==> src/rtl/stream_rx_pkg.sv <==
// Shared definitions for the stream receive core: version, register map,
// status bit positions and FSM state encoding.
package stream_rx_pkg;

  localparam logic [7:0] VERSION = 8'd1;

  // Register map
  localparam int ADDR_CTRL   = 0;  // write: soft reset, read: VERSION
  localparam int ADDR_LEN0   = 1;  // transfer length, bits 7:0
  localparam int ADDR_LEN1   = 2;  // transfer length, bits 15:8
  localparam int ADDR_LEN2   = 3;  // transfer length, bits 23:16 (write starts)
  localparam int ADDR_STATUS = 4;  // {5'b0, overflow, done, busy}
  localparam int ADDR_REM0   = 5;  // remaining words, bits 7:0
  localparam int ADDR_REM1   = 6;  // remaining words, bits 15:8
  localparam int ADDR_REM2   = 7;  // remaining words, bits 23:16

  // Status bit indices
  localparam int STAT_BUSY     = 0;
  localparam int STAT_DONE     = 1;
  localparam int STAT_OVERFLOW = 2;

  typedef enum logic [1:0] {
    IDLE = 2'd0,
    BUSY = 2'd1,
    DONE = 2'd2
  } state_t;

  // Swap the two bytes of a 16-bit word
  function automatic logic [15:0] byte_swap(input logic [15:0] w);
    return {w[7:0], w[15:8]};
  endfunction

endpackage

==> src/rtl/stream_rx_if.sv <==
// Register bus, host stream and consumer buffer signals of the stream
// receive core. The slave modport is the core's view, master is the
// environment's view.
interface stream_rx_if #(
  parameter int ABUSWIDTH = 16
);
  logic [ABUSWIDTH-1:0] BUS_ADD;
  logic [7:0]           BUS_DATA_IN;
  logic [7:0]           BUS_DATA_OUT;
  logic                 BUS_WR;
  logic                 BUS_RD;
  logic                 STREAM_EMPTY_N;
  logic [15:0]          STREAM_DATA_IN;
  logic                 STREAM_READ_N;
  logic                 FIFO_READ_NEXT_IN;
  logic                 FIFO_EMPTY_OUT;
  logic [15:0]          FIFO_DATA_OUT;

  modport slave (
    input  BUS_ADD, BUS_DATA_IN, BUS_WR, BUS_RD,
    input  STREAM_EMPTY_N, STREAM_DATA_IN, FIFO_READ_NEXT_IN,
    output BUS_DATA_OUT, STREAM_READ_N, FIFO_EMPTY_OUT, FIFO_DATA_OUT
  );

  modport master (
    output BUS_ADD, BUS_DATA_IN, BUS_WR, BUS_RD,
    output STREAM_EMPTY_N, STREAM_DATA_IN, FIFO_READ_NEXT_IN,
    input  BUS_DATA_OUT, STREAM_READ_N, FIFO_EMPTY_OUT, FIFO_DATA_OUT
  );
endinterface

==> src/rtl/stream_rx_buf.sv <==
// Single-clock show-ahead FIFO used as the receive buffer. Pointers carry
// one extra bit so full and empty are distinguishable; the head word reads
// as zero while the buffer is empty so stale storage never leaks out.
module stream_rx_buf #(
  parameter int WIDTH      = 16,
  parameter int DEPTH_LOG2 = 4
) (
  input  logic                  clk,
  input  logic                  rst,
  input  logic                  srst,
  input  logic                  push,
  input  logic [WIDTH-1:0]      din,
  input  logic                  pop,
  output logic [WIDTH-1:0]      dout,
  output logic                  empty,
  output logic [DEPTH_LOG2:0]   count
);

  localparam int DEPTH = 1 << DEPTH_LOG2;

  typedef logic [DEPTH_LOG2:0] ptr_t;
  localparam ptr_t PTR_ONE = ptr_t'(1);

  logic [WIDTH-1:0] mem [DEPTH];
  ptr_t             wr_ptr_r;
  ptr_t             rd_ptr_r;
  logic             full_s;
  logic             push_ok_s;
  logic             pop_ok_s;

  assign empty     = (wr_ptr_r == rd_ptr_r);
  assign full_s    = (wr_ptr_r[DEPTH_LOG2] != rd_ptr_r[DEPTH_LOG2]) &&
                     (wr_ptr_r[DEPTH_LOG2-1:0] == rd_ptr_r[DEPTH_LOG2-1:0]);
  assign count     = wr_ptr_r - rd_ptr_r;
  assign push_ok_s = push && !full_s;
  assign pop_ok_s  = pop && !empty;
  assign dout      = empty ? '0 : mem[rd_ptr_r[DEPTH_LOG2-1:0]];

  // Storage write; contents need no reset because the output is masked when empty
  always_ff @(posedge clk) begin
    if (push_ok_s) begin
      mem[wr_ptr_r[DEPTH_LOG2-1:0]] <= din;
    end
  end

  // Read/write pointer advance with hard and soft clear
  always_ff @(posedge clk or posedge rst) begin
    if (rst) begin
      wr_ptr_r <= '0;
      rd_ptr_r <= '0;
    end else if (srst) begin
      wr_ptr_r <= '0;
      rd_ptr_r <= '0;
    end else begin
      if (push_ok_s) wr_ptr_r <= wr_ptr_r + PTR_ONE;
      if (pop_ok_s)  rd_ptr_r <= rd_ptr_r + PTR_ONE;
    end
  end

endmodule

==> src/rtl/stream_rx_core.sv <==
// Stream receive core: pulls a programmed number of 16-bit words from a host
// stream FIFO (one-cycle read latency) into a local show-ahead buffer, with a
// small byte-wide register interface for length, status and soft reset.
// Optional feature: define STREAM_RX_BYTESWAP_EN to store each captured word
// with its bytes swapped.
import stream_rx_pkg::*;

module stream_rx_core #(
  parameter int ABUSWIDTH  = 16,
  parameter int DEPTH_LOG2 = 4
) (
  input  logic       BUS_CLK,
  input  logic       BUS_RST,
  stream_rx_if.slave bus
);

  localparam int DEPTH = 1 << DEPTH_LOG2;

  state_t              state_r;
  state_t              state_next_s;
  logic [23:0]         length_r;
  logic [23:0]         remaining_r;
  logic                start_r;
  logic                overflow_r;
  logic                read_pend_r;
  logic [7:0]          bus_data_out_r;
  logic [7:0]          rd_mux_s;
  logic [7:0]          status_s;
  logic                soft_rst_s;
  logic                start_wr_s;
  logic                read_req_s;
  logic                capture_s;
  logic [15:0]         cap_word_s;
  logic                buf_empty_s;
  logic [DEPTH_LOG2:0] occ_s;

  assign soft_rst_s = bus.BUS_WR && (bus.BUS_ADD == ABUSWIDTH'(ADDR_CTRL));
  assign start_wr_s = bus.BUS_WR && (bus.BUS_ADD == ABUSWIDTH'(ADDR_LEN2));
  // A word requested in the previous cycle arrives now, regardless of EMPTY_N
  assign capture_s  = read_pend_r;

`ifdef STREAM_RX_BYTESWAP_EN
  assign cap_word_s = byte_swap(bus.STREAM_DATA_IN);
`else
  assign cap_word_s = bus.STREAM_DATA_IN;
`endif

  stream_rx_buf #(
    .WIDTH      (16),
    .DEPTH_LOG2 (DEPTH_LOG2)
  ) u_buf (
    .clk   (BUS_CLK),
    .rst   (BUS_RST),
    .srst  (soft_rst_s),
    .push  (capture_s),
    .din   (cap_word_s),
    .pop   (bus.FIFO_READ_NEXT_IN),
    .dout  (bus.FIFO_DATA_OUT),
    .empty (buf_empty_s),
    .count (occ_s)
  );

  assign bus.FIFO_EMPTY_OUT = buf_empty_s;
  assign bus.STREAM_READ_N  = ~read_req_s;
  assign bus.BUS_DATA_OUT   = bus_data_out_r;

  // Issue a host read only when the word is still owed and will fit in the buffer
  always_comb begin
    read_req_s = 1'b0;
    if ((state_r == BUSY) && bus.STREAM_EMPTY_N && !soft_rst_s &&
        (remaining_r > 24'(read_pend_r)) &&
        ((int'(occ_s) + int'(read_pend_r)) < DEPTH)) begin
      read_req_s = 1'b1;
    end else begin
      read_req_s = 1'b0;
    end
  end

  // FSM state register
  always_ff @(posedge BUS_CLK or posedge BUS_RST) begin
    if (BUS_RST) begin
      state_r <= IDLE;
    end else if (soft_rst_s) begin
      state_r <= IDLE;
    end else begin
      state_r <= state_next_s;
    end
  end

  // FSM next-state: starts come from the registered start pulse
  always_comb begin
    state_next_s = state_r;
    case (state_r)
      IDLE: begin
        if (start_r) state_next_s = (length_r != 24'd0) ? BUSY : DONE;
        else         state_next_s = IDLE;
      end
      BUSY: begin
        if (remaining_r == 24'd0) state_next_s = DONE;
        else                      state_next_s = BUSY;
      end
      DONE: begin
        if (start_r) state_next_s = (length_r != 24'd0) ? BUSY : DONE;
        else         state_next_s = DONE;
      end
      default: state_next_s = IDLE;
    endcase
  end

  // Length register bytes; writable in any state
  always_ff @(posedge BUS_CLK or posedge BUS_RST) begin
    if (BUS_RST) begin
      length_r <= 24'd0;
    end else if (soft_rst_s) begin
      length_r <= 24'd0;
    end else if (bus.BUS_WR) begin
      if (bus.BUS_ADD == ABUSWIDTH'(ADDR_LEN0))      length_r[7:0]   <= bus.BUS_DATA_IN;
      else if (bus.BUS_ADD == ABUSWIDTH'(ADDR_LEN1)) length_r[15:8]  <= bus.BUS_DATA_IN;
      else if (bus.BUS_ADD == ABUSWIDTH'(ADDR_LEN2)) length_r[23:16] <= bus.BUS_DATA_IN;
    end
  end

  // Start pulse, in-flight tracking, remaining count and sticky misuse flag
  always_ff @(posedge BUS_CLK or posedge BUS_RST) begin
    if (BUS_RST) begin
      start_r     <= 1'b0;
      read_pend_r <= 1'b0;
      remaining_r <= 24'd0;
      overflow_r  <= 1'b0;
    end else if (soft_rst_s) begin
      start_r     <= 1'b0;
      read_pend_r <= 1'b0;
      remaining_r <= 24'd0;
      overflow_r  <= 1'b0;
    end else begin
      start_r     <= start_wr_s && (state_r != BUSY);
      read_pend_r <= read_req_s;
      if (start_r) begin
        remaining_r <= length_r;
      end else if (capture_s && (remaining_r != 24'd0)) begin
        remaining_r <= remaining_r - 24'd1;
      end
      if (start_r) begin
        overflow_r <= 1'b0;
      end else if (bus.FIFO_READ_NEXT_IN && buf_empty_s) begin
        overflow_r <= 1'b1;
      end
    end
  end

  // Status byte assembly
  always_comb begin
    status_s                = 8'h00;
    status_s[STAT_BUSY]     = (state_r == BUSY);
    status_s[STAT_DONE]     = (state_r == DONE);
    status_s[STAT_OVERFLOW] = overflow_r;
  end

  // Register read multiplexer
  always_comb begin
    rd_mux_s = 8'h00;
    case (bus.BUS_ADD)
      ABUSWIDTH'(ADDR_CTRL):   rd_mux_s = VERSION;
      ABUSWIDTH'(ADDR_LEN0):   rd_mux_s = length_r[7:0];
      ABUSWIDTH'(ADDR_LEN1):   rd_mux_s = length_r[15:8];
      ABUSWIDTH'(ADDR_LEN2):   rd_mux_s = length_r[23:16];
      ABUSWIDTH'(ADDR_STATUS): rd_mux_s = status_s;
      ABUSWIDTH'(ADDR_REM0):   rd_mux_s = remaining_r[7:0];
      ABUSWIDTH'(ADDR_REM1):   rd_mux_s = remaining_r[15:8];
      ABUSWIDTH'(ADDR_REM2):   rd_mux_s = remaining_r[23:16];
      default:                 rd_mux_s = 8'h00;
    endcase
  end

  // Registered read data, updated only on a read strobe
  always_ff @(posedge BUS_CLK or posedge BUS_RST) begin
    if (BUS_RST) begin
      bus_data_out_r <= 8'h00;
    end else if (soft_rst_s) begin
      bus_data_out_r <= 8'h00;
    end else if (bus.BUS_RD) begin
      bus_data_out_r <= rd_mux_s;
    end
  end

endmodule

==> src/flat_wrapper.sv <==
// flat-port wrapper written by rule: the top's interface ports become plain ports
module stream_rx_core_flat 
#(
  parameter int ABUSWIDTH  = 16,
  parameter int DEPTH_LOG2 = 4
)
  (BUS_CLK, BUS_RST, bus_BUS_ADD, bus_BUS_DATA_IN, bus_BUS_WR, bus_BUS_RD, bus_STREAM_EMPTY_N, bus_STREAM_DATA_IN, bus_FIFO_READ_NEXT_IN, bus_BUS_DATA_OUT, bus_STREAM_READ_N, bus_FIFO_EMPTY_OUT, bus_FIFO_DATA_OUT);
  stream_rx_if #(.ABUSWIDTH(ABUSWIDTH)) bus_i ();
  input  logic BUS_CLK;
  input  logic BUS_RST;
  input wire logic [$bits(bus_i.BUS_ADD)-1:0] bus_BUS_ADD;
  input wire logic [$bits(bus_i.BUS_DATA_IN)-1:0] bus_BUS_DATA_IN;
  input wire logic [$bits(bus_i.BUS_WR)-1:0] bus_BUS_WR;
  input wire logic [$bits(bus_i.BUS_RD)-1:0] bus_BUS_RD;
  input wire logic [$bits(bus_i.STREAM_EMPTY_N)-1:0] bus_STREAM_EMPTY_N;
  input wire logic [$bits(bus_i.STREAM_DATA_IN)-1:0] bus_STREAM_DATA_IN;
  input wire logic [$bits(bus_i.FIFO_READ_NEXT_IN)-1:0] bus_FIFO_READ_NEXT_IN;
  output wire logic [$bits(bus_i.BUS_DATA_OUT)-1:0] bus_BUS_DATA_OUT;
  output wire logic [$bits(bus_i.STREAM_READ_N)-1:0] bus_STREAM_READ_N;
  output wire logic [$bits(bus_i.FIFO_EMPTY_OUT)-1:0] bus_FIFO_EMPTY_OUT;
  output wire logic [$bits(bus_i.FIFO_DATA_OUT)-1:0] bus_FIFO_DATA_OUT;
  assign bus_i.BUS_ADD = bus_BUS_ADD;
  assign bus_i.BUS_DATA_IN = bus_BUS_DATA_IN;
  assign bus_i.BUS_WR = bus_BUS_WR;
  assign bus_i.BUS_RD = bus_BUS_RD;
  assign bus_i.STREAM_EMPTY_N = bus_STREAM_EMPTY_N;
  assign bus_i.STREAM_DATA_IN = bus_STREAM_DATA_IN;
  assign bus_i.FIFO_READ_NEXT_IN = bus_FIFO_READ_NEXT_IN;
  assign bus_BUS_DATA_OUT = bus_i.BUS_DATA_OUT;
  assign bus_STREAM_READ_N = bus_i.STREAM_READ_N;
  assign bus_FIFO_EMPTY_OUT = bus_i.FIFO_EMPTY_OUT;
  assign bus_FIFO_DATA_OUT = bus_i.FIFO_DATA_OUT;
  stream_rx_core #(.ABUSWIDTH(ABUSWIDTH), .DEPTH_LOG2(DEPTH_LOG2)) u_core (.BUS_CLK(BUS_CLK), .BUS_RST(BUS_RST), .bus(bus_i));
endmodule
==> config.mk <==
export PLATFORM = asap7
export DESIGN_NAME = stream_rx_core_flat
export DESIGN_NICKNAME = d
export VERILOG_FILES = /design/src/rtl/stream_rx_pkg.sv /design/src/rtl/stream_rx_if.sv /design/src/rtl/stream_rx_buf.sv /design/src/rtl/stream_rx_core.sv /design/src/flat_wrapper.sv
export SDC_FILE = /design/constraint.sdc
export NUM_CORES = 1
export LEC_CHECK = 0
export BUFFER_PORTS_ARGS = -buffer_cell BUFx2_ASAP7_75t_R
export CORE_ASPECT_RATIO = 1.25
export CORE_UTILIZATION = 45
export CORNER = TC
export DETAILED_ROUTE_END_ITERATION = 8
export PLACE_DENSITY_LB_ADDON = 0.05
export SLEW_MARGIN = 25
export SYNTH_ARGS = -nofsm -noshare
export SYNTH_HDL_FRONTEND = slang
export SYNTH_SLANG_ARGS = --single-unit
==> constraint.sdc <==
# times in ps, capacitances in fF
create_clock -name BUS_CLK -period 734 [get_ports BUS_CLK]
set_clock_uncertainty 10 [all_clocks]
set_input_delay 220.2 -clock BUS_CLK [delete_from_list [all_inputs] [get_ports BUS_CLK]]
set_output_delay 220.2 -clock BUS_CLK [all_outputs]
set_load 10 [all_outputs]
# Word-level counts from Yosys, hierarchy flattened
# Memories as Yosys holds them, arrays and structs flattened.
# Index checks and enable logic that the tools add are counted.
dict set report word_totals {
  memories 1
  elab_cells 99
  ram_bits 256
  reg_bits 71
  in_bits 46
  output_inout_bits 26
}
# name depth word_bits rd rd_ports_with_merged_regs wr line
set mem_list {}
lappend mem_list {u_core.u_buf.mem 16 16 1 0 1 stream_rx_buf.sv:24} ;# logic [WIDTH-1:0] mem [DEPTH];
dict set report op_classes {
  order_cmp 2
  n_eq_ne 15
  n_reduce_logical 32
  muxes 32
  addsub 5
  bitwise_logic 1
}
# cell count
set ops {}
lappend ops {{two-way mux 24 bit} 5}
lappend ops {{equality test 16 x 3 -> 1 bit, second input constant} 4}
lappend ops {{case mux 8 bit (8 select lines)} 1}
lappend ops {{two-way mux 8 bit} 6}
lappend ops {{nonzero test 24 bit} 2}
lappend ops {{equality test 16 x 2 -> 1 bit, second input constant} 2}
lappend ops {{less-than comparator 32 x 6 -> 1 bit, second input constant} 1}
lappend ops {{two-way mux 16 bit} 2}
lappend ops {{> comparator 24 x 1 -> 1 bit} 1}
lappend ops {{logical NOT 24 bit} 1}
lappend ops {{subtractor 24 x 1 -> 24 bit, second input constant} 1}
lappend ops {{two-way mux 5 bit} 4}
lappend ops {{equality test 16 x 1 -> 1 bit, second input constant} 1}
lappend ops {{logical NOT 16 bit} 1}
lappend ops {{nonzero test 2 bit} 7}
lappend ops {{logical AND 1 bit} 12}
lappend ops {{adder 5 x 1 -> 5 bit, second input constant} 2}
lappend ops {{two-way mux 2 bit} 5}
lappend ops {{two-way mux 1 bit} 8}
lappend ops {{adder 5 x 1 -> 6 bit} 1}
lappend ops {{inequality test 2 x 1 -> 1 bit, second input constant} 3}
lappend ops {{case mux 2 bit (3 select lines)} 1}
lappend ops {{nonzero test 3 bit} 2}
lappend ops {{equality test 5 bit} 1}
lappend ops {{11 further kinds} 13}

# Depth between registers and ports, before layout
dict set report depth {
  ltp_word 8
  ltp_mapped 10
  depth_no_buf 6
}

# Cells and area by module
# Synthesis repeated with hierarchy kept, for this count alone.
dict set report unflattened {
  cells_unflattened 1807
  hier_area_um2 245.294
}
# module cells_each instances area_per_inst_um2
set modules_own_cells {}
lappend modules_own_cells {stream_rx_buf 1323 1 182.600}
lappend modules_own_cells {stream_rx_core 484 1 62.694}

# Worst setup path before layout
# No wires, ideal clock.
dict set report synth_timing {
  path_type {input to output}
  startpoint {in bus_BUS_ADD[3]}
  endpoint {out bus_STREAM_READ_N}
  stages 7
  required_ps 503.8
  slack_ps 28.5
  t_arrival_ps 475.3
  n_path_buf 1
  path_cell_list {OR5x1 -> NOR3x1 -> AND2x2 -> AND4x1 -> BUFx2 -> OR4x1 -> OR3x1}
}
dict set report synth_via {
  elab_chain_cells 8
}
# item line
set synth_rtl {}
lappend synth_rtl {{start, declared} flat_wrapper.sv:11} ;# input wire logic [$bits(bus_i.BUS_ADD)-1:0] bus_BUS_ADD;
lappend synth_rtl {{logical NOT 16 bit} stream_rx_core.sv:37} ;# assign soft_rst_s = bus.BUS_WR && (bus.BUS_ADD == ABUSWIDTH'(ADDR_CTRL));
lappend synth_rtl {{logical AND 1 bit} stream_rx_core.sv:37}
lappend synth_rtl {{logical NOT 1 bit} stream_rx_core.sv:70} ;# if ((state_r == BUSY) && bus.STREAM_EMPTY_N && !soft_rst_s &&
lappend synth_rtl {{logical AND 1 bit (2 in series)} stream_rx_core.sv:70}
lappend synth_rtl {{logical AND 1 bit} stream_rx_core.sv:71} ;# (remaining_r > 24'(read_pend_r)) &&
lappend synth_rtl {{two-way mux 1 bit} stream_rx_core.sv:70}
lappend synth_rtl {{inverter 1 bit} stream_rx_core.sv:64} ;# assign bus.STREAM_READ_N = ~read_req_s;
lappend synth_rtl {{end, declared} flat_wrapper.sv:19} ;# output wire logic [$bits(bus_i.STREAM_READ_N)-1:0] bus_STREAM_READ_N;
# No other way between the ends.

# Worst setup path in the final report
dict set report layout_timing {
  startpoint {reg u_core.u_buf.rd_ptr_r[0]}
  endpoint {out bus_FIFO_DATA_OUT[8]}
}
dict set report layout_via {
  elab_chain_cells 2
}
# item line
set layout_rtl {}
lappend layout_rtl {{start, declared} stream_rx_buf.sv:26} ;# ptr_t rd_ptr_r;
lappend layout_rtl {{start signal, assigned} stream_rx_buf.sv:56} ;# if (pop_ok_s) rd_ptr_r <= rd_ptr_r + PTR_ONE;
lappend layout_rtl {{memory read (16 x 16 bit) or equality test 5 bit (tied branches)} --}
lappend layout_rtl {{two-way mux 16 bit (*)} stream_rx_buf.sv:37} ;# assign dout = empty ? '0 : mem[rd_ptr_r[DEPTH_LOG2-1:0]];
lappend layout_rtl {{end, declared} flat_wrapper.sv:21} ;# output wire logic [$bits(bus_i.FIFO_DATA_OUT)-1:0] bus_FIFO_DATA_OUT;
# Mark *: on every way between the ends. The rest lies on a longest branch, timed or not.

==> qor.yml <==
status: "finished clean"
crit_path_max_fanout: 145
postCtsSetupBuffers: 0
place_area_um2: 251
port_buffers: 71
drt_iter0_markers: 322
setup_tns_ps: 0
n_antenna_cell: 0
ant_nets: 0
ios: 72
critPathKind: "flop to primary output"
place_congestion: 0.564
setup_viol: 0
rsz0062_at_grt: "no"
worst_pin_slew_ps: 231
numCtsBuffers: 19
ir_worst_vdd_mv: 4.05
routedWlPerCell_um: 2.66
insertion_delay_ps: 93
cts_resized: 0
relSlewSlack_pct: 27.9
vias_per_cell: 7.74
dp_hpwl_mm: 3.71
layout-drive-gt1-share_pct: 30.3
slowest_stage: "DFFASRHQNx1"
hold_path.class: "flop to flop"
cts_tree: "done"
route.detailed.drc: 0
path_clk_slew_ps: 17
dr.pass1.iters: 4
fin_crit_sh_pct: 97.8
crit_chain: "BUFx10 -> OA211x2 -> OR3x1 -> AND3x1 -> OA21x2 -> BUFx2"
ys_seq_area_share_pct: 41.3
worst_setup_path_end_kind: "primary output"
cts-hold-fix-buffers: 0
ys.flop_type: "DFFHQNx1"
die-area_um2: 645
die_y_um: 28.1
crit_path_max_incr_delay_ps: 89
syn_area_um2: 246
timing.final.crit_period_ps: 718
final_nets: 2014
synth_top_area_cell: "DFFHQNx1"
clockRootBuffer: "BUFx8"
initial_core_util_pct: 45.6
cts_buffer_depth: 3
htree_levels: 1
async_reset_ff_share_pct: 21.7
fp.coreArea_um2: 540
crit_required_ps: 504
fmax_mhz: 1390
wirelength_mm: 5.78
syn_to_final_growth_pct: 5.17
grt_pass1_wl_mm: 8.54
synth_cell_types: 41
synth.avg_cell_area_um2: 0.128
cts_sinks: 327
yosysTopAreaCellShare_pct: 30.3
critPathBufInv: 2
critPathTopFamily: "compound AO/OA/AOI/OAI gates"
grt_pass1_vias: 14400
cp-start-kind: "flop"
synthCells: 1923
rows: 96
track_usage_pct: 10.5
die_width_um: 22.9
finish.instance_area_um2: 259
grt_start_max_net_pins: 146
power_density_nw_per_um2: 6200
drv_slew: 0
hold_violations: 0
p_leak_nw: 238
grt.overflow.total: 0
via_count: 16800
cap_violations: 0
yosysWarnings: 1
crit_arrival_ps: 488
power_mw: 1.60
ys_ff_latch: 327
synth_area_leaders: "DFFHQNx1 (30%), NAND2x1 (12%), DFFASRHQNx1 (11%)"
-- metrics by stage --
stage | hold WS (ps) | cells | utilization [%] | setup slack [ps]
6_report | 46.9 | 2172 | 47.9 | 16.2
5_1_grt | 49.5 | 2172 | 47.9 | 0.190
4_1_cts | 47.7 | 2171 | 47.8 | 25.3
3_5_place_dp | 48.2 | 2138 | 46.5 | 39.1
3_3_place_gp | 47.5 | 2136 | 46.4 | 40.0
2_1_floorplan | 45.2 | 1993 | - | 28.5
-- registers in the layout, summed over array words and instances (netlist names) --
signal                   count
u_core.state_r               2
u_core.bus.BUS_DATA_OUT      8
u_core.length_r             24
u_core.u_buf.mem           256
u_core.u_buf.wr_ptr_r        5
u_core.remaining_r          24
u_core.capture_s             1
u_core.overflow_r            1
u_core.u_buf.rd_ptr_r        5
u_core.start_r               1
-- area by class of cell --
cell class | count | area [um^2]
Fill cell | 2855 | 281
Multi-Input combinational cell | 1270 | 125
Clock buffer | 28 | 6.85
Tap cell | 192 | 5.60
Clock inverter | 5 | 0.510
Tie cell | 71 | 3.11
Sequential cell | 327 | 102
Timing Repair Buffer | 108 | 9.11
Inverter | 171 | 7.51
-- synth_stat cells, types with 5 or more instances --
library cell / n
AND2x2: 33
AND3x1: 58
AND4x1: 18
AND5x1: 9
AO21x1: 120
AOI211x1: 5
AOI21x1: 17
AOI22x1: 7
BUFx2: 124
BUFx3: 20
BUFx6f: 7
DFFASRHQNx1: 71
DFFHQNx1: 256
INVx1: 171
NAND2x1: 350
NOR2x1: 107
OA211x2: 148
OA21x2: 225
OAI21x1: 7
OAI22x1: 5
OR2x2: 13
OR3x1: 82
OR4x1: 12
XNOR2x2: 18
XOR2x2: 7
-- final timing paths --
check                                                            start                                endpoint  slack [ps]  depth (start not counted)
worst max-delay path              u_core.u_buf.rd_ptr_r[0]$_DFFE_PP0P_                    bus_FIFO_DATA_OUT[8]          16                          6
worst min-delay path            u_core.bus.BUS_DATA_OUT[3]$_DFFE_PP0P_  u_core.bus.BUS_DATA_OUT[3]$_DFFE_PP0P_          47                          1
worst max register to register    u_core.u_buf.rd_ptr_r[3]$_DFFE_PP0P_       u_core.u_buf.mem[15][1]$_DFFE_PP_         178                          8
worst min register to register  u_core.bus.BUS_DATA_OUT[3]$_DFFE_PP0P_  u_core.bus.BUS_DATA_OUT[3]$_DFFE_PP0P_          47                          1
max in group asynchronous                                      BUS_RST    u_core.u_buf.wr_ptr_r[3]$_DFFE_PP0P_         412                          3
min in group asynchronous                                      BUS_RST  u_core.bus.BUS_DATA_OUT[0]$_DFFE_PP0P_         163                          2
-- worst register-to-register path, stage delays in order, from the launching register on --
cell,delay (ps)
DFFASRHQNx1,69
BUFx3,85
XNOR2x2,69
AND5x1,33
OR4x1,68
OR3x1,85
BUFx3,64
NAND2x1,34
OA21x2,24
-- power by group --
group	internal (mW)	total [mW]	leakage [nW]	switching, mW
Clock	0.197	0.387	11.1	0.190
Combinational	0.301	0.699	158	0.398
Sequential	0.509	0.518	68.7	0.00910
-- cells in the final DEF, fill, tap and decap left out, types with 3 or more instances in the layout --
cell,synthesis,layout
OR4x1,12,12
OAI22x1,5,5
OR3x1,82,82
AO21x1,120,120
INVx1,171,169
XNOR2x2,18,18
AOI211x1,5,5
NOR2x1,107,107
OAI21x1,7,7
AO32x1,4,4
AOI22x1,7,7
XOR2x2,7,7
OR5x1,3,3
BUFx8,0,4
BUFx3,20,32
BUFx2,124,73
TIEHIx1,1,71
BUFx10,0,4
MAJx2,3,3
OR4x2,3,3
AND3x1,58,58
OA211x2,148,148
NOR3x1,4,4
DFFASRHQNx1,71,71
BUFx16f,0,16
OA21x2,225,225
AOI21x1,17,17
DFFHQNx1,256,256
AND5x1,9,9
AO22x1,3,3
AND2x2,33,33
OR2x2,13,13
AND4x1,18,18
NAND2x1,350,350
-- logic make-up after synthesis --
logic type | Yosys count | share of synthesized area [%]
XOR/XNOR | 26 | 1.70
AND/OR/NAND/NOR | 695 | 25.3
flip-flops | 327 | 41.3
other | 1 | 0.0178
AO/OA/AOI/OAI | 546 | 23.5
adder cells (fa/ha/maj) | 3 | 0.160
buffers and inverters | 325 | 8.10
-- metal layers --
metal	global-route usage [%]	routed length [um]	vias up	share of wire, %
M1	-	-	6452	-
M2	24.0	2280	9552	39
M3	22.9	2990	721	52
M4	1.77	380	86	6.6
M5	1.91	133	0	2.3
M6	0	0	0	0
M7	0	0	-	0
Note: power is estimated with default switching activity, not from simulation.
